===== src/rtl/cpu_types_pkg.sv =====
// Shared CPU types: the machine word, RAM handshake state and arbiter grant state.
// Also holds the saturating streak increment used by the optional fairness logic.
package cpu_types_pkg;

  typedef logic [31:0] word_t;

  typedef enum logic [1:0] {
    FREE   = 2'd0,
    BUSY   = 2'd1,
    ACCESS = 2'd2,
    ERROR  = 2'd3
  } ramstate_t;

  typedef enum logic [1:0] {
    IDLE = 2'd0,
    IGNT = 2'd1,
    DGNT = 2'd2
  } arb_state_t;

  localparam int STREAK_W = 4;

  function automatic logic [STREAK_W-1:0] streak_inc(input logic [STREAK_W-1:0] s);
    return (s == {STREAK_W{1'b1}}) ? s : s + 1'b1;
  endfunction

endpackage


===== src/rtl/mem_arb_fairness.sv =====
// Streak counter of data completions seen while an instruction fetch waits;
// asserts force_i once the streak reaches STREAK_MAX so the fetch gets a turn.
module mem_arb_fairness
  import cpu_types_pkg::*;
#(
  parameter int STREAK_MAX = 4
) (
  input  logic CLK,
  input  logic RST,
  input  logic iREN,
  input  logic d_done,
  input  logic i_done,
  output logic force_i
);

  logic [STREAK_W-1:0] streak;

  always_ff @(posedge CLK) begin
    if (RST) begin
      streak <= '0;
    end else if (i_done) begin
      streak <= '0;
    end else if (d_done) begin
      streak <= iREN ? streak_inc(streak) : '0;
    end
  end

  assign force_i = iREN && (streak >= STREAK_W'(STREAK_MAX));

endmodule


===== src/rtl/mem_arbiter.sv =====
// Single-port RAM arbiter between instruction fetch and data ports; data has priority.
// Optional fetch-starvation guard enabled by defining MEM_ARB_FAIRNESS_EN.
module mem_arbiter
  import cpu_types_pkg::*;
#(
  parameter int STREAK_MAX = 4
) (
  input  logic      CLK,
  input  logic      RST,
  input  logic      iREN,
  input  word_t     iaddr,
  output logic      iwait,
  output word_t     iload,
  input  logic      dREN,
  input  logic      dWEN,
  input  word_t     daddr,
  input  word_t     dstore,
  output logic      dwait,
  output word_t     dload,
  output logic      ramREN,
  output logic      ramWEN,
  output word_t     ramaddr,
  output word_t     ramstore,
  input  word_t     ramload,
  input  ramstate_t ramstate,
  output logic      arb_err
);

  arb_state_t state, next;
  logic       d_req;
  logic       force_i;

  assign d_req = dREN | dWEN;

`ifdef MEM_ARB_FAIRNESS_EN
  logic d_done, i_done;

  assign d_done = (state == DGNT) && d_req && (ramstate == ACCESS);
  assign i_done = (state == IGNT) && iREN && (ramstate == ACCESS);

  mem_arb_fairness #(
    .STREAK_MAX(STREAK_MAX)
  ) u_fairness (
    .CLK    (CLK),
    .RST    (RST),
    .iREN   (iREN),
    .d_done (d_done),
    .i_done (i_done),
    .force_i(force_i)
  );
`else
  // STREAK_MAX is legal only in 1..15, so strict priority never forces a fetch.
  assign force_i = (STREAK_MAX == 0);
`endif

  always_ff @(posedge CLK) begin
    if (RST) begin
      state <= IDLE;
    end else begin
      state <= next;
    end
  end

  always_comb begin
    next     = state;
    ramREN   = 1'b0;
    ramWEN   = 1'b0;
    ramaddr  = '0;
    ramstore = '0;
    iwait    = iREN;
    dwait    = d_req;
    iload    = '0;
    dload    = '0;
    arb_err  = 1'b0;
    case (state)
      IDLE: begin
        if (force_i) begin
          next = IGNT;
        end else if (d_req) begin
          next = DGNT;
        end else if (iREN) begin
          next = IGNT;
        end
      end
      IGNT: begin
        ramREN  = 1'b1;
        ramaddr = iaddr;
        // A withdrawn request abandons the access without completing it.
        if (!iREN) begin
          next = IDLE;
        end else if (ramstate == ACCESS) begin
          iwait = 1'b0;
          iload = ramload;
          next  = IDLE;
        end else if (ramstate == ERROR) begin
          iwait   = 1'b0;
          arb_err = 1'b1;
          next    = IDLE;
        end
      end
      DGNT: begin
        ramaddr  = daddr;
        ramstore = dstore;
        ramWEN   = dWEN;
        ramREN   = dREN & ~dWEN;
        if (!d_req) begin
          next = IDLE;
        end else if (ramstate == ACCESS) begin
          dwait = 1'b0;
          dload = ramload;
          next  = IDLE;
        end else if (ramstate == ERROR) begin
          dwait   = 1'b0;
          arb_err = 1'b1;
          next    = IDLE;
        end
      end
      default: next = IDLE;
    endcase
  end

endmodule


===== config.mk =====
export PLATFORM = asap7
export DESIGN_NAME = mem_arbiter
export DESIGN_NICKNAME = d
export VERILOG_FILES = /design/src/rtl/cpu_types_pkg.sv /design/src/rtl/mem_arb_fairness.sv /design/src/rtl/mem_arbiter.sv
export SDC_FILE = /design/constraint.sdc
export NUM_CORES = 1
export LEC_CHECK = 0
export ABC_AREA = 1
export BUFFER_PORTS_ARGS = -buffer_cell BUFx3_ASAP7_75t_R
export CORE_MARGIN = 1.2
export CORE_UTILIZATION = 29
export CORNER = BC
export DETAILED_ROUTE_END_ITERATION = 7
export PLACE_DENSITY = 0.83
export SLEW_MARGIN = 20
export SYNTH_ARGS = -nofsm -noshare
export SYNTH_HDL_FRONTEND = slang
export SYNTH_SLANG_ARGS = --single-unit

===== constraint.sdc =====
# times in ps, capacitances in fF
create_clock -name CLK -period 190 [get_ports CLK]
set_input_delay 19 -clock CLK [delete_from_list [all_inputs] [get_ports CLK]]
set_output_delay 19 -clock CLK [all_outputs]
set_load 5 [all_outputs]

===== asap7_excerpts/config.mk =====
# Some lines of asap7/config.mk
# The design's config.mk overrides what is set with ?=.
export DONT_USE_CELLS          = *x1p*_ASAP7* *xp*_ASAP7*
export DONT_USE_CELLS          += SDF* ICG*
export IO_PLACER_H             ?= M4
export IO_PLACER_V             ?= M5
export MIN_ROUTING_LAYER       ?= M2
export MIN_CLK_ROUTING_LAYER   ?= M4
export MAX_ROUTING_LAYER       ?= M7

===== asap7_excerpts/tech.lef =====
# Some lines of asap7/lef/asap7_tech_1x_201209.lef
LAYER M2
  TYPE ROUTING ;
  DIRECTION HORIZONTAL ;
  WIDTH 0.018 ;
  PITCH 0.045 0.036 ;
END M2
LAYER M3
  TYPE ROUTING ;
  DIRECTION VERTICAL ;
  PITCH 0.036 ;
  WIDTH 0.018 ;
END M3
LAYER M4
  TYPE ROUTING ;
  DIRECTION HORIZONTAL ;
  PITCH 0.048 ;
  WIDTH 0.024 ;
END M4
LAYER M5
  TYPE ROUTING ;
  DIRECTION VERTICAL ;
  PITCH 0.048 ;
  WIDTH 0.024 ;
END M5
LAYER M6
  TYPE ROUTING ;
  DIRECTION HORIZONTAL ;
  PITCH 0.064 ;
  WIDTH 0.032 ;
END M6
LAYER M7
  TYPE ROUTING ;
  DIRECTION VERTICAL ;
  PITCH 0.064 ;
  WIDTH 0.032 ;
  TYPE ROUTING ;
  DIRECTION VERTICAL ;
END M7
# Some lines of asap7/lef/asap7sc7p5t_28_R_1x_220121a.lef
SITE asap7sc7p5t
  CLASS CORE ;
  SIZE 0.054 BY 0.270 ;
END asap7sc7p5t

===== asap7_excerpts/setRC.tcl =====
# Some lines of asap7/setRC.tcl
# kohm/um and fF/um, for estimates until the routed wires are extracted.
set_layer_rc -layer M2 -resistance 4.62311E-02 -capacitance 1.84542E-01
set_layer_rc -layer M3 -resistance 3.63251E-02 -capacitance 1.53955E-01
set_layer_rc -layer M4 -resistance 2.03083E-02 -capacitance 1.89434E-01
set_layer_rc -layer M5 -resistance 1.93005E-02 -capacitance 1.71593E-01
set_layer_rc -layer M6 -resistance 1.18619E-02 -capacitance 1.76146E-01
set_layer_rc -layer M7 -resistance 1.25311E-02 -capacitance 1.47030E-01
set_wire_rc -signal -resistance 3.23151E-02 -capacitance 1.73323E-01
set_wire_rc -clock -resistance 5.13971E-02 -capacitance 1.44549E-01

===== asap7_excerpts/cells.lib =====
/* Excerpt of the cell library that the flow read, with its values unchanged. Cells: for some kinds
   of gate, the type with the most instances after synthesis (run 1). It also covers part of the
   worst setup path after layout (run 1). Delay tables are given for some arcs of that path. Where
   several tables fit an arc's edges, the slowest sets its delay; tables that set no delay on this
   path are left out. The other tables are samples, cut to their first index points. All files have
   the units and conditions of the first. Other cells, attributes and tables are omitted. */
/* asap7/lib/NLDM/asap7sc7p5t_AO_RVT_FF_nldm_211120.lib.gz */
library (asap7sc7p5t_AO_RVT_FF_nldm_211120) {
  delay_model : table_lookup;
  capacitive_load_unit (1,ff);
  leakage_power_unit : "1pW";
  time_unit : "1ps";
  voltage_unit : "1V";
  nom_temperature : 0;
  nom_voltage : 0.77;
  operating_conditions (PVT_0P77V_0C) {
    process : 1;
    temperature : 0;
    voltage : 0.77;
  }
  lu_table_template (delay_template_7x7_x1) {
    variable_1 : input_net_transition;
    variable_2 : total_output_net_capacitance;
  }
  cell (AO22x1_ASAP7_75t_R) {
    area : 0.13122;
    leakage_power () {
      value : 71.8776;
    }
    pin (Y) {
      direction : output;
      function : "(A1 * A2) + (B1 * B2)";
      max_capacitance : 46.08;
      timing () {
        related_pin : "A2";
        timing_sense : positive_unate;
        timing_type : combinational;
        when : "(A1 * !B1 * B2)";
        cell_fall (delay_template_7x7_x1) {
          index_1 ("5, 10, 20, 40, 80, 160, 320");
          index_2 ("0.72, 1.44, 2.88, 5.76, 11.52, 23.04, 46.08");
          values ( \
            "17.6512, 19.9979, 23.9827, 31.091, 44.5979, 71.2722, 124.509", \
            "18.7725, 21.125, 25.1404, 32.2412, 45.754, 72.4152, 125.654", \
            "20.9848, 23.3318, 27.3328, 34.4165, 47.9247, 74.6034, 127.841", \
            "24.4857, 26.9134, 30.9738, 38.2052, 51.7464, 78.431, 131.668", \
            "29.7038, 32.2627, 36.4479, 43.7889, 57.4279, 84.1826, 137.415", \
            "37.4177, 40.1769, 44.6182, 52.0974, 65.7943, 92.5929, 146.011", \
            "48.7248, 51.8649, 56.7435, 64.6415, 78.5502, 105.416, 158.847" \
          );
        }
      }
    }
    pin (A1) {
      direction : input;
      capacitance : 0.415121;
    }
    pin (A2) {
      direction : input;
      capacitance : 0.451093;
    }
    pin (B1) {
      direction : input;
      capacitance : 0.439486;
    }
    pin (B2) {
      direction : input;
      capacitance : 0.466129;
    }
  }
}
/* asap7/lib/NLDM/asap7sc7p5t_INVBUF_RVT_FF_nldm_220122.lib.gz */
library (asap7sc7p5t_INVBUF_RVT_FF_nldm_211120) {
  lu_table_template (delay_template_7x7_x1) {
    variable_1 : input_net_transition;
    variable_2 : total_output_net_capacitance;
  }
  cell (BUFx3_ASAP7_75t_R) {
    area : 0.08748;
    leakage_power () {
      value : 130.465;
    }
    pin (Y) {
      direction : output;
      function : "A";
      max_capacitance : 92.16;
      timing () {
        related_pin : "A";
        timing_sense : positive_unate;
        timing_type : combinational;
        cell_fall (delay_template_7x7_x1) {
          index_1 ("5, 10, 20, 40, 80, 160, 320");
          index_2 ("1.44, 2.88, 5.76, 11.52, 23.04, 46.08, 92.16");
          values ( \
            "12.1753, 13.7857, 16.5021, 21.2998, 30.376, 48.2728, 83.9723", \
            "13.7892, 15.4008, 18.1104, 22.91, 31.9999, 49.9048, 85.5989", \
            "16.8735, 18.4813, 21.196, 26.0084, 35.091, 52.977, 88.6855", \
            "21.4569, 23.1935, 26.0286, 30.9357, 40.0614, 57.9568, 93.6266", \
            "27.9178, 29.7985, 32.795, 37.8172, 47.0131, 64.9496, 100.498", \
            "36.7644, 38.8452, 42.1467, 47.4446, 56.6964, 74.5096, 110.114", \
            "49.6091, 51.953, 55.6697, 61.3955, 71.0156, 88.8578, 124.479" \
          );
        }
      }
    }
    pin (A) {
      direction : input;
      capacitance : 0.693513;
    }
  }
  cell (INVx1_ASAP7_75t_R) {
    area : 0.04374;
    leakage_power () {
      value : 32.6162;
    }
    pin (Y) {
      direction : output;
      function : "!A";
      max_capacitance : 46.08;
    }
    pin (A) {
      direction : input;
      capacitance : 0.683716;
    }
  }
}
/* asap7/lib/NLDM/asap7sc7p5t_SIMPLE_RVT_FF_nldm_211120.lib.gz */
library (asap7sc7p5t_SIMPLE_RVT_FF_nldm_250407) {
  lu_table_template (delay_template_7x7) {
    variable_1 : input_net_transition;
    variable_2 : total_output_net_capacitance;
  }
  power_lut_template (power_template_7x7) {
    variable_1 : input_transition_time;
    variable_2 : total_output_net_capacitance;
  }
  cell (AND3x1_ASAP7_75t_R) {
    area : 0.08748;
    cell_leakage_power : 64.4823;
    leakage_power () {
      value : 64.4823;
    }
    pin (Y) {
      direction : output;
      function : "(A * B * C)";
      max_capacitance : 46.08;
      internal_power () {
        related_pin : "C";
        rise_power (power_template_7x7) {
          index_1 ("5, 10");
          index_2 ("0.72, 1.44, 2.88");
          values ( \
            "0.362125, 0.371959, 0.383826", \
            "0.351447, 0.361175, 0.373079" \
          );
        }
      }
    }
    pin (A) {
      direction : input;
      capacitance : 0.653322;
    }
    pin (B) {
      direction : input;
      capacitance : 0.612447;
    }
    pin (C) {
      direction : input;
      capacitance : 0.645417;
    }
  }
  cell (NOR2x1_ASAP7_75t_R) {
    area : 0.08748;
    cell_leakage_power : 45.8729;
    leakage_power () {
      value : 45.8729;
    }
    pin (Y) {
      direction : output;
      function : "(!A * !B)";
      max_capacitance : 46.08;
    }
    pin (A) {
      direction : input;
      capacitance : 1.08944;
    }
    pin (B) {
      direction : input;
      capacitance : 1.10419;
    }
  }
  cell (NOR2x2_ASAP7_75t_R) {
    area : 0.1458;
    pin (Y) {
      direction : output;
      function : "(!A * !B)";
      max_capacitance : 92.16;
      timing () {
        related_pin : "A";
        timing_sense : negative_unate;
        timing_type : combinational;
        cell_fall (delay_template_7x7) {
          index_1 ("5, 10, 20, 40, 80, 160, 320");
          index_2 ("1.44, 2.88, 5.76, 11.52, 23.04, 46.08, 92.16");
          values ( \
            "6.93264, 8.73211, 12.1946, 18.9811, 32.4361, 59.2911, 112.931", \
            "8.44666, 10.2645, 13.7471, 20.5541, 34.041, 60.8854, 114.546", \
            "10.7156, 13.02, 16.8879, 23.7455, 37.2477, 64.1424, 117.774", \
            "13.7775, 16.8085, 21.8272, 29.9906, 43.7167, 70.5953, 124.258", \
            "17.9366, 21.8517, 28.4557, 39.1611, 55.9979, 83.5882, 137.283", \
            "23.6692, 28.6913, 37.2894, 51.4539, 73.5418, 107.884, 163.325", \
            "31.7071, 38.2692, 49.5177, 67.7089, 96.9505, 142.348, 211.687" \
          );
        }
      }
    }
    pin (A) {
      direction : input;
      capacitance : 2.10831;
    }
    pin (B) {
      direction : input;
      capacitance : 2.22658;
    }
  }
}

# --- Cells and area after synthesis (run 1), for the excerpt's cell types ---
synth_cell_usage:
  columns: ["cell_type", "n", "total_area_um2"]
  rows:
  - ["AND3x1", 94, 8.223]
  - ["AO22x1", 32, 4.199]
  - ["BUFx3", 12, 1.050]
  - ["NOR2x1", 6, 0.525]
  - ["INVx1", 6, 0.262]
  - ["NOR2x2", 3, 0.437]
  - ["other types (17)", 34, 3.835]
  - ["total", 187, 18.531]

# --- Cell delays on the worst setup path of the routed design (run 1) ---
# Extracted parasitics: loads include the wires, and delays are computed at the effective capacitance, not at the whole load.
layout_launch:
  path_kind: "register to output"
  launch_clock_arrival_ps: 24.3
layout_path_arcs:
  columns: ["cell_type", "arc", "edges", "input_wire_delay_ps", "input_slew_ps", "fanout", "load_fF", "arc_delay_ps"]
  rows:
  - ["DFFHQNx2", "CLK -> QN", "rise -> rise", 0.0, 5.6, 4, 5.89, 49.6]
  - ["BUFx10", "A -> Y", "rise -> rise", 0.3, 29.9, 39, 34.29, 27.2]
  - ["NOR2x2", "A -> Y", "rise -> fall", 10.5, 43.7, 8, 5.72, 22.2]
  - ["AO22x1", "A2 -> Y", "fall -> fall", 0.5, 26.3, 1, 0.75, 22.2]
  - ["BUFx3", "A -> Y", "fall -> fall", 0.1, 9.0, 1, 5.41, 17.1]
layout_capture:
  arrival_time_ps: 174.6
  t_required_ps: 171.0
  setup_slack_ps: -3.6

==> results of run 1 <==
[final cells by class]
cell class / count / share of cell area [%]
flip-flops and latches: 2 / 1.37
multi-input cells: 155 / 35.5
repair buffers: 287 / 57.9
inverters: 8 / 1.01
well taps: 58 / 3.79
clock buffers: 3 / 0.490
[per-layer routing]
layer	vias up	track usage (%)	share of wire, %
M1	1239	-	-
M2	1476	19.9	29
M6	0	0	0
M7	-	0	0
M4	143	8.86	18
M5	0	8.24	12
M3	349	20.1	41
[what timing repair did]
action                     4_1_cts  5_1_grt
setup endpoints to repair       92       96
setup buffers                    6        1
gates cloned                     4        3
pin swaps                        2        5
gates resized for setup         11       15
[cells in the final DEF (no fill, tap or decap), drive strengths merged]
| cell type | netlist | routed |
|---|---|---|
| AO22 | 32 | 32 |
| NOR2 | 9 | 12 |
| NAND2 | 4 | 4 |
| BUF | 25 | 290 |
| OA21 | 2 | 2 |
| INV | 8 | 8 |
| DFFHQN | 2 | 2 |
| AND4 | 1 | 1 |
| AO21 | 2 | 2 |
| AOI22 | 1 | 1 |
| AND3 | 97 | 97 |
| AOI21 | 1 | 1 |
| AND2 | 1 | 1 |
| OAI21 | 2 | 2 |
[critical path, cell delays in order, from the launching register on]
cell and delay (ps):
DFFHQNx2 50, BUFx10 27, NOR2x2 22, AO22x1 22, BUFx3 17
[synthesized netlist by cell type, drive strengths merged]
library cell,number
AND3,97
NAND2,4
OA21,2
DFFHQN,2
AO21,2
AOI22,1
AO22,32
AND2,1
OAI21,2
NOR2,9
AND4,1
AOI21,1
INV,8
BUF,25
[cell families (layout without fill, tap and decap cells)]
kind of cell           Yosys count  after routing
and+or+nand+nor                112            115
buffers and inverters           33            298
DFF                              2              2
AOI/OAI and AO/OA               40             40
[stage by stage]
stage                     setup slack (ps)  TNS (ps)
final                                -3.58     -75.2
after global routing                 -4.83      -281
after CTS                            0.529         0
after detailed placement              3.85         0
after global placement                6.16         0
after floorplan                       30.3         0
[worst max path at each step]
stage,endpoint,slack [ps],cells past startpoint
2_1_floorplan,dload[17],30,5
3_3_place_gp,ramaddr[17],6,4
3_5_place_dp,ramaddr[19],4,4
4_1_cts,iload[2],0.5,6
5_1_grt,dload[24],-5,6
6_report,ramaddr[11],-4,4
[where the power goes]
| group | internal (mW) | switching, mW |
|---|---|---|
| clock network | 0.0206 | 0.00905 |
| registers | 0.0177 | 0.00200 |
| logic | 0.172 | 0.168 |
| total | 0.210 | 0.179 |
==> results.json, run 1 <==
{
  "status": "complete, but fails checks",
  "violations": "negative setup slack",
  "holdCritPathClass": "in -> reg",
  "total_power_mw": 0.389,
  "ys_seq_elements": 2,
  "worst_hold_path.endpoint": "state[0]",
  "global_route_usage_over_all_layers_pct": 11.5,
  "cts_inserted_buffers": 3,
  "drt-vias-per-instance": 6.25,
  "crit_share_post_route_pct": 102,
  "diode_count": 0,
  "htree_levels": 1,
  "worst_ep_arrival_time_ps": 175,
  "floorplan.rows": 29,
  "placement.cell_area_um2": 42.4,
  "crit_path_start_kind": "flip-flop",
  "routed-via-count": 3207,
  "hold_buffers": 0,
  "timing_worst_setup_path_type": "reg -> out",
  "yosysTopAreaCellShare_pct": 44.4,
  "synth_cell_types": 23,
  "timing.clock.skew_ps": 0.588,
  "synthesis.area_per_instance_um2": 0.0991,
  "max_slew_margin_pct": 84.8,
  "overflow": 0,
  "synth_top_cell_by_area": "AND3x1",
  "syn-instance-count": 187,
  "fin_crit_ps": 194,
  "cts_tree": "built",
  "worstHoldPathCells": 3,
  "clk_latency_ps": 24,
  "clkSlewWorstSetupHoldPaths_ps": 6,
  "registers.top_by_ff_count": "state",
  "first_global_vias": 3111,
  "r2r_slack_ps": 35,
  "detail_route.wl_per_cell_um": 2.14,
  "ys_seq_area_share_pct": 3.15,
  "syn_nets": 322,
  "die_height_um": 10.4,
  "synth.area.top_cells": "AND3x1 (44%), AO22x1 (23%), BUFx3 (5.7%), BUFx2 (3.5%), DFFHQNx1 (3.1%)",
  "pin_count": 268,
  "finalNonFillerCells": 513,
  "largest_reg_flops": 2,
  "dpl_cells": 496,
  "die_area_um2": 108,
  "max_cap_viol_count": 0,
  "yosys.area_share.xor_xnor_pct": 0,
  "synth-adder-area-share_pct": 0,
  "wl_m2_um": 321,
  "fmax_mhz": 5170,
  "finish.instance_area_um2": 44.6,
  "first_pass_grt_wire_length_mm": 1.60,
  "route.m3.wl_um": 446,
  "seq_area_um2": 0.612,
  "area_growth_pct": 141,
  "report.final.setup_viol": 33,
  "wl_m4_um": 195,
  "start_util_pct": 29.8,
  "clock_sink_count": 2,
  "r2r-start": "state[0]",
  "core_area_um2": 62.2,
  "detail_route.drc_violations": 0,
  "drt_first_iter_violations": 123,
  "irDropWorstVdd_uv": 2490,
  "pwr_density_cell_mw_per_mm2": 8720,
  "min-delay-start": "iREN",
  "drt_pre_antenna_iters": 2,
  "rsz_0062_raised_after_global_routing": "true",
  "nets": 592,
  "final_layout_size_suffix_gt1_share_pct": 68.1,
  "tightestPinTransition_ps": 48.6,
  "fin_hold_ws_ps": 11.9,
  "startpoint": "state[0]",
  "leakagePower_nw": 33.9,
  "finalHoldViolCount": 0,
  "finalWirelength_mm": 1.10,
  "final.fill_count": 391,
  "floorplan.die.width_um": 10.4,
  "r2r-end": "state[0]",
  "critical_path_required_ps": 171,
  "max-clock-path-buffers": 2,
  "cp_max_fo": 39,
  "worst_setup_path_end_kind": "primary output",
  "slew_violations": 0,
  "final_core_utilization_pct": 71.8,
  "buffer_type_at_the_clock_tree_root": "BUFx2",
  "top_regs": "state: 2 flops",
  "timing.reg2reg.worst_path_depth": 5,
  "final_setup_slack_of_the_worst_path_ps": -3.58,
  "largest_net_degree_at_the_start_of_global_routing": 40,
  "multiInputGateArea_um2": 15.8,
  "place.detailed.hpwl_um": 926,
  "io_buffers": 267,
  "synth_comb_area_leader": "simple AND/OR/NAND/NOR gates",
  "synthSimpleGateAreaFrac_pct": 55.0,
  "number_of_warnings_issued_by_yosys": 1,
  "synthesis.area_um2": 18.5,
  "antenna_violating_nets_post_route": 0,
  "routabilityCongestion": 0.627,
  "complex_gate_fraction_of_the_synthesized_area_pct": 27.4
}
Power figures use the tool's default switching activity.
==> inputs of run 2 (changes only) <==
--- a/config.mk
+++ b/config.mk
@@ -7,6 +7,7 @@
 export LEC_CHECK = 0
 export ABC_AREA = 1
 export BUFFER_PORTS_ARGS = -buffer_cell BUFx3_ASAP7_75t_R
+export CORE_ASPECT_RATIO = 0.5
 export CORE_MARGIN = 1.2
 export CORE_UTILIZATION = 29
 export CORNER = BC
==> results.json, run 2 (synthesis gave the netlist of run 1 again) <==
{
  "status": "complete, but fails checks",
  "violations": "negative setup slack",
  "power.combinational.fraction_pct": 85.2,
  "largest_reg_flops": 2,
  "worstHoldPathCells": 3,
  "timing.reg2reg.worst_path_depth": 6,
  "swShare_pct": 43.7,
  "crit_share_post_route_pct": 104,
  "slew_violations": 0,
  "start_util_pct": 30.6,
  "timing_worst_setup_path_type": "reg -> out",
  "drt-vias-per-instance": 6.88,
  "top_regs": "state: 2 flops",
  "global_route_usage_over_all_layers_pct": 11.9,
  "worst_hold_path.endpoint": "state[0]",
  "floorplan.die.width_um": 13.7,
  "final_common_cell": "BUFx3",
  "setup_total_negative_slack_ps": -420,
  "report.final.setup_viol": 84,
  "clock_sink_count": 2,
  "diode_count": 0,
  "routed-via-count": 3440,
  "pwr-share-clk_pct": 10.3,
  "r2r-start": "state[1]",
  "final_layout_size_suffix_gt1_share_pct": 72.0,
  "pin_count": 268,
  "registers.top_by_ff_count": "state",
  "nets": 597,
  "finalHoldViolCount": 0,
  "drt_first_iter_violations": 68,
  "seqPwrFrac_pct": 4.5,
  "area_growth_pct": 151,
  "leakagePower_nw": 36.7,
  "largest_net_degree_at_the_start_of_global_routing": 65,
  "floorplan.rows": 20,
  "first_pass_grt_wire_length_mm": 1.70,
  "drt_pre_antenna_iters": 3,
  "detail_route.drc_violations": 0,
  "core_area_um2": 60.7,
  "cts_tree": "built",
  "fmax_mhz": 5040,
  "antenna_violating_nets_post_route": 0,
  "io_buffers": 267,
  "final_core_utilization_pct": 76.6,
  "cts_inserted_buffers": 3,
  "crit_path_start_kind": "flip-flop",
  "worst_setup_path_end_kind": "primary output",
  "total_power_mw": 0.441,
  "clkSlewWorstSetupHoldPaths_ps": 7,
  "first_global_vias": 3333,
  "rsz_0062_raised_after_global_routing": "true",
  "min-delay-start": "iREN",
  "detail_route.wl_per_cell_um": 2.52,
  "max_cap_viol_count": 0,
  "finalNonFillerCells": 500,
  "dpl_cells": 475,
  "holdCritPathClass": "in -> reg",
  "overflow": 0,
  "max-clock-path-buffers": 2,
  "r2r-end": "state[0]",
  "max_slew_margin_pct": 78.0,
  "routabilityCongestion": 0.580,
  "top_library_cells_by_usage_in_the_layout_fill_and_taps_aside": "BUFx3 (257), AND3x1 (94), BUFx6f (26)",
  "final_setup_slack_of_the_worst_path_ps": -8.33,
  "clk_latency_ps": 32,
  "tightestPinTransition_ps": 70.3,
  "cp_max_fo": 8,
  "r2r_slack_ps": 42,
  "pwr_density_cell_mw_per_mm2": 9480,
  "critical_path_required_ps": 171,
  "buffer_type_at_the_clock_tree_root": "BUFx4",
  "worst_ep_arrival_time_ps": 179,
  "die_height_um": 8.05,
  "timing.clock.skew_ps": 0.294,
  "fin_crit_ps": 198,
  "htree_levels": 1,
  "finalWirelength_mm": 1.26,
  "irDropWorstVdd_uv": 4120,
  "place.detailed.hpwl_um": 970,
  "switchingPower_mw": 0.193,
  "die_area_um2": 110,
  "intPower_mw": 0.248
}
==> run 2: cell types whose count changed in the layout (fill, tap and decap cells not counted), sizes merged <==
cell,before,now
BUF,290,292
NOR2,12,14
INV,8,9
==> run 2: routing by layer <==
layer  track usage [%]  wire length (µm)
M2                19.2               328
M4                6.44               172
M5                10.5               187
M3                23.3               571
M7                   0                 0
M6                   0                 0
==> run 2: metrics by stage <==
stage          hold slack, ps  instance area, µm²  setup slack (ps)
4_1_cts                  4.56                44.4             -9.15
5_1_grt                  5.43                46.5             -12.6
6_report                 4.99                46.5             -8.33
3_5_place_dp             36.5                41.5              7.46
2_1_floorplan            21.3                18.5              30.3
3_3_place_gp             35.6                41.5              12.3
==> run 2: final cells by class <==
cell class / instances / area [µm²]
clock buffers: 3 / 0.306
fillers: 314 / 14.2
inverters: 8 / 0.525
multi-input cells: 157 / 16.5
flip-flops and latches: 2 / 0.612
well taps: 40 / 1.17
repair buffers: 289 / 27.3
repair inverters: 1 / 0.102
==> run 2: worst max-delay path by stage <==
stage	startpoint	end	depth (start not counted)
after floorplan	state[1]	dload[17]	5
after global placement	state[1]	ramaddr[6]	5
after CTS	state[0]	arb_err	6
after detailed placement	state[1]	ramaddr[8]	5
final	state[1]	ramaddr[26]	5
after global routing	state[1]	arb_err	7
==> run 2: critical path, cell delays in order, from the launching register on <==
cell      delay [ps]
DFFHQNx2          49
INVx5             10
BUFx3             24
NOR2x2            20
AO22x1            23
BUFx3             18
==> run 2: power groups by stage <==
stage	clock network [mW]	logic, mW	registers (mW)
after floorplan	0	0.169	0.0193
after global placement	0	0.319	0.0197
after detailed placement	0	0.322	0.0198
after CTS	0.0458	0.345	0.0196
after global routing	0.0476	0.385	0.0197
final	0.0454	0.376	0.0197
==> run 2: what timing repair did <==
| item | 4_1_cts | 5_1_grt |
|---|---|---|
| setup buffers | 8 | 2 |
| pin swaps | 3 | 20 |
| endpoints found under the setup margin | 123 | 123 |
| hold buffers | 0 | 0 |
| resized for setup | 36 | 58 |
| gates cloned | 8 | 5 |
==> inputs of run 3 (changes only) <==
==> constraint.sdc (replaced) <==
# times in ps, capacitances in fF
create_clock -name CLK -period 190 [get_ports CLK]
set_input_delay 9.5 -clock CLK [delete_from_list [all_inputs] [get_ports CLK]]
set_output_delay 9.5 -clock CLK [all_outputs]
set_load 5 [all_outputs]
==> results.json, run 3 (synthesis gave the netlist of run 1 again) <==
{
  "final.fill_count": 347,
  "overflow": 0,
  "die_height_um": 8.05,
  "r2r-end": "state[0]",
  "buffer_type_at_the_clock_tree_root": "BUFx4",
  "top_regs": "state: 2 flops",
  "drt_first_iter_violations": 41,
  "clkSlewWorstSetupHoldPaths_ps": 6,
  "nets": 590,
  "critical_path_required_ps": 181,
  "clock_sink_count": 2,
  "global_route_usage_over_all_layers_pct": 11.7,
  "cp.depth": 4,
  "report.final.setup_viol": 3,
  "min-delay-start": "RST",
  "top_library_cells_by_usage_in_the_layout_fill_and_taps_aside": "BUFx3 (271), AND3x1 (94), AO22x1 (32)",
  "rsz_0062_raised_after_global_routing": "true",
  "r2r-start": "state[0]",
  "detail_route.drc_violations": 0,
  "timing.reg2reg.worst_path_depth": 6,
  "first_pass_grt_wire_length_mm": 1.69,
  "place.detailed.hpwl_um": 975,
  "critPathSlowestCell": "DFFHQNx2",
  "placement.cell_area_um2": 41.5,
  "fin_hold_ws_ps": 9.33,
  "antenna_violating_nets_post_route": 0,
  "cts_inserted_buffers": 3,
  "pin_count": 268,
  "routed-via-count": 3316,
  "r2r_slack_ps": 37,
  "max_slew_margin_pct": 78.9,
  "die_area_um2": 110,
  "drt-vias-per-instance": 6.73,
  "crit_path_start_kind": "flip-flop",
  "dpl_cells": 475,
  "critPathTopFamily": "flip-flops",
  "htree_levels": 1,
  "path_buf_inv": 2,
  "seq_area_um2": 0.612,
  "max-clock-path-buffers": 2,
  "multiInputGateArea_um2": 15.8,
  "start_util_pct": 30.6,
  "final_setup_slack_of_the_worst_path_ps": -0.274,
  "finalNonFillerCells": 493,
  "pwr_density_cell_mw_per_mm2": 9230,
  "worst_ep_arrival_time_ps": 181,
  "final_core_utilization_pct": 72.4,
  "leakagePower_nw": 33.5,
  "finish.instance_area_um2": 43.9,
  "irDropWorstVdd_uv": 3780,
  "slew_violations": 0,
  "crit_share_post_route_pct": 100,
  "setup_total_negative_slack_ps": -0.493,
  "worstHoldPathCells": 5,
  "timing.clock.skew_ps": 0.475,
  "tightestPinTransition_ps": 67.5,
  "worst_hold_path.endpoint": "state[0]",
  "clk_latency_ps": 32,
  "final_layout_size_suffix_gt1_share_pct": 68.0,
  "largest_net_degree_at_the_start_of_global_routing": 65,
  "timing.critical_path.slowest_cell_delay_ps": 51,
  "timing_worst_setup_path_type": "reg -> out",
  "cells_along_the_critical_path": "NAND2x2 -> INVx3 -> AO22x1 -> BUFx3",
  "floorplan.die.width_um": 13.7,
  "floorplan.rows": 20,
  "finalHoldViolCount": 0,
  "drt_pre_antenna_iters": 3,
  "diode_count": 0,
  "status": "complete, but fails checks",
  "fmax_mhz": 5260,
  "registers.top_by_ff_count": "state",
  "area_growth_pct": 137,
  "max_cap_viol_count": 0,
  "violations": "negative setup slack",
  "fin_crit_ps": 190,
  "cts_tree": "built",
  "core_area_um2": 60.7,
  "routabilityCongestion": 0.590,
  "holdCritPathClass": "in -> reg",
  "first_global_vias": 3306,
  "largest_reg_flops": 2,
  "cp_max_fo": 33,
  "final_common_cell": "BUFx3",
  "finalWirelength_mm": 1.17,
  "total_power_mw": 0.405,
  "detail_route.wl_per_cell_um": 2.38,
  "worst_setup_path_end_kind": "primary output",
  "dp_slack_ps": 6.90,
  "io_buffers": 267
}
run 3: cell count changes in the layout (fill, tap and decap cells not counted), moves of 2 or more:
cell,before,now
AND3x2,0,2
AO22x1,15,32
BUFx3,257,271
AND3x4,3,1
BUFx6f,26,6
AO22x2,17,0
BUFx4f,4,2
BUFx2,0,4
run 3: how the worst max path moves through the flow:
stage | start | end | slack, ps
after global routing | state[0] | ramaddr[12] | -6
after floorplan | state[1] | dload[17] | 40
after detailed placement | state[0] | ramaddr[16] | 7
final | state[0] | ramaddr[12] | -0.3
after global placement | state[0] | ramaddr[2] | 12
after CTS | state[1] | ramaddr[24] | 0.03
run 3: power by group:
group / internal (mW) / switching, mW
Sequential: 0.0176 / 0.00196
Clock: 0.0372 / 0.00887
Combinational: 0.170 / 0.170
run 3: repair_timing:
action	in CTS	in global routing
pin swaps	5	11
hold buffers	4	0
resized for setup	10	16
endpoints found under the setup margin	77	120
gates cloned	2	5
setup buffers	3	2
hold endpoints to repair	2	0
run 3: tightest hold or removal path, delay by kind of cell:
kind | cells | cell delay (ps)
and+or+nand+nor | 1 | 6
AOI/OAI and AO/OA | 1 | 5
buffers and inverters | 3 | 28
run 3: area by class of cell:
class	instances	share of cell area [%]
sequential	2	1.39
clock buffer	3	0.697
multi-input combinational	155	36.0
tap	40	2.66
inverter	8	1.03
timing repair buffer	285	58.2
run 3: metal layers:
metal	track usage, %	vias up	wire [µm]
M1	-	1235	-
M2	18.6	1535	313
M3	22.5	343	523
M4	6.76	203	145
M5	10.8	0	190
M6	0	0	0
M7	0	-	0
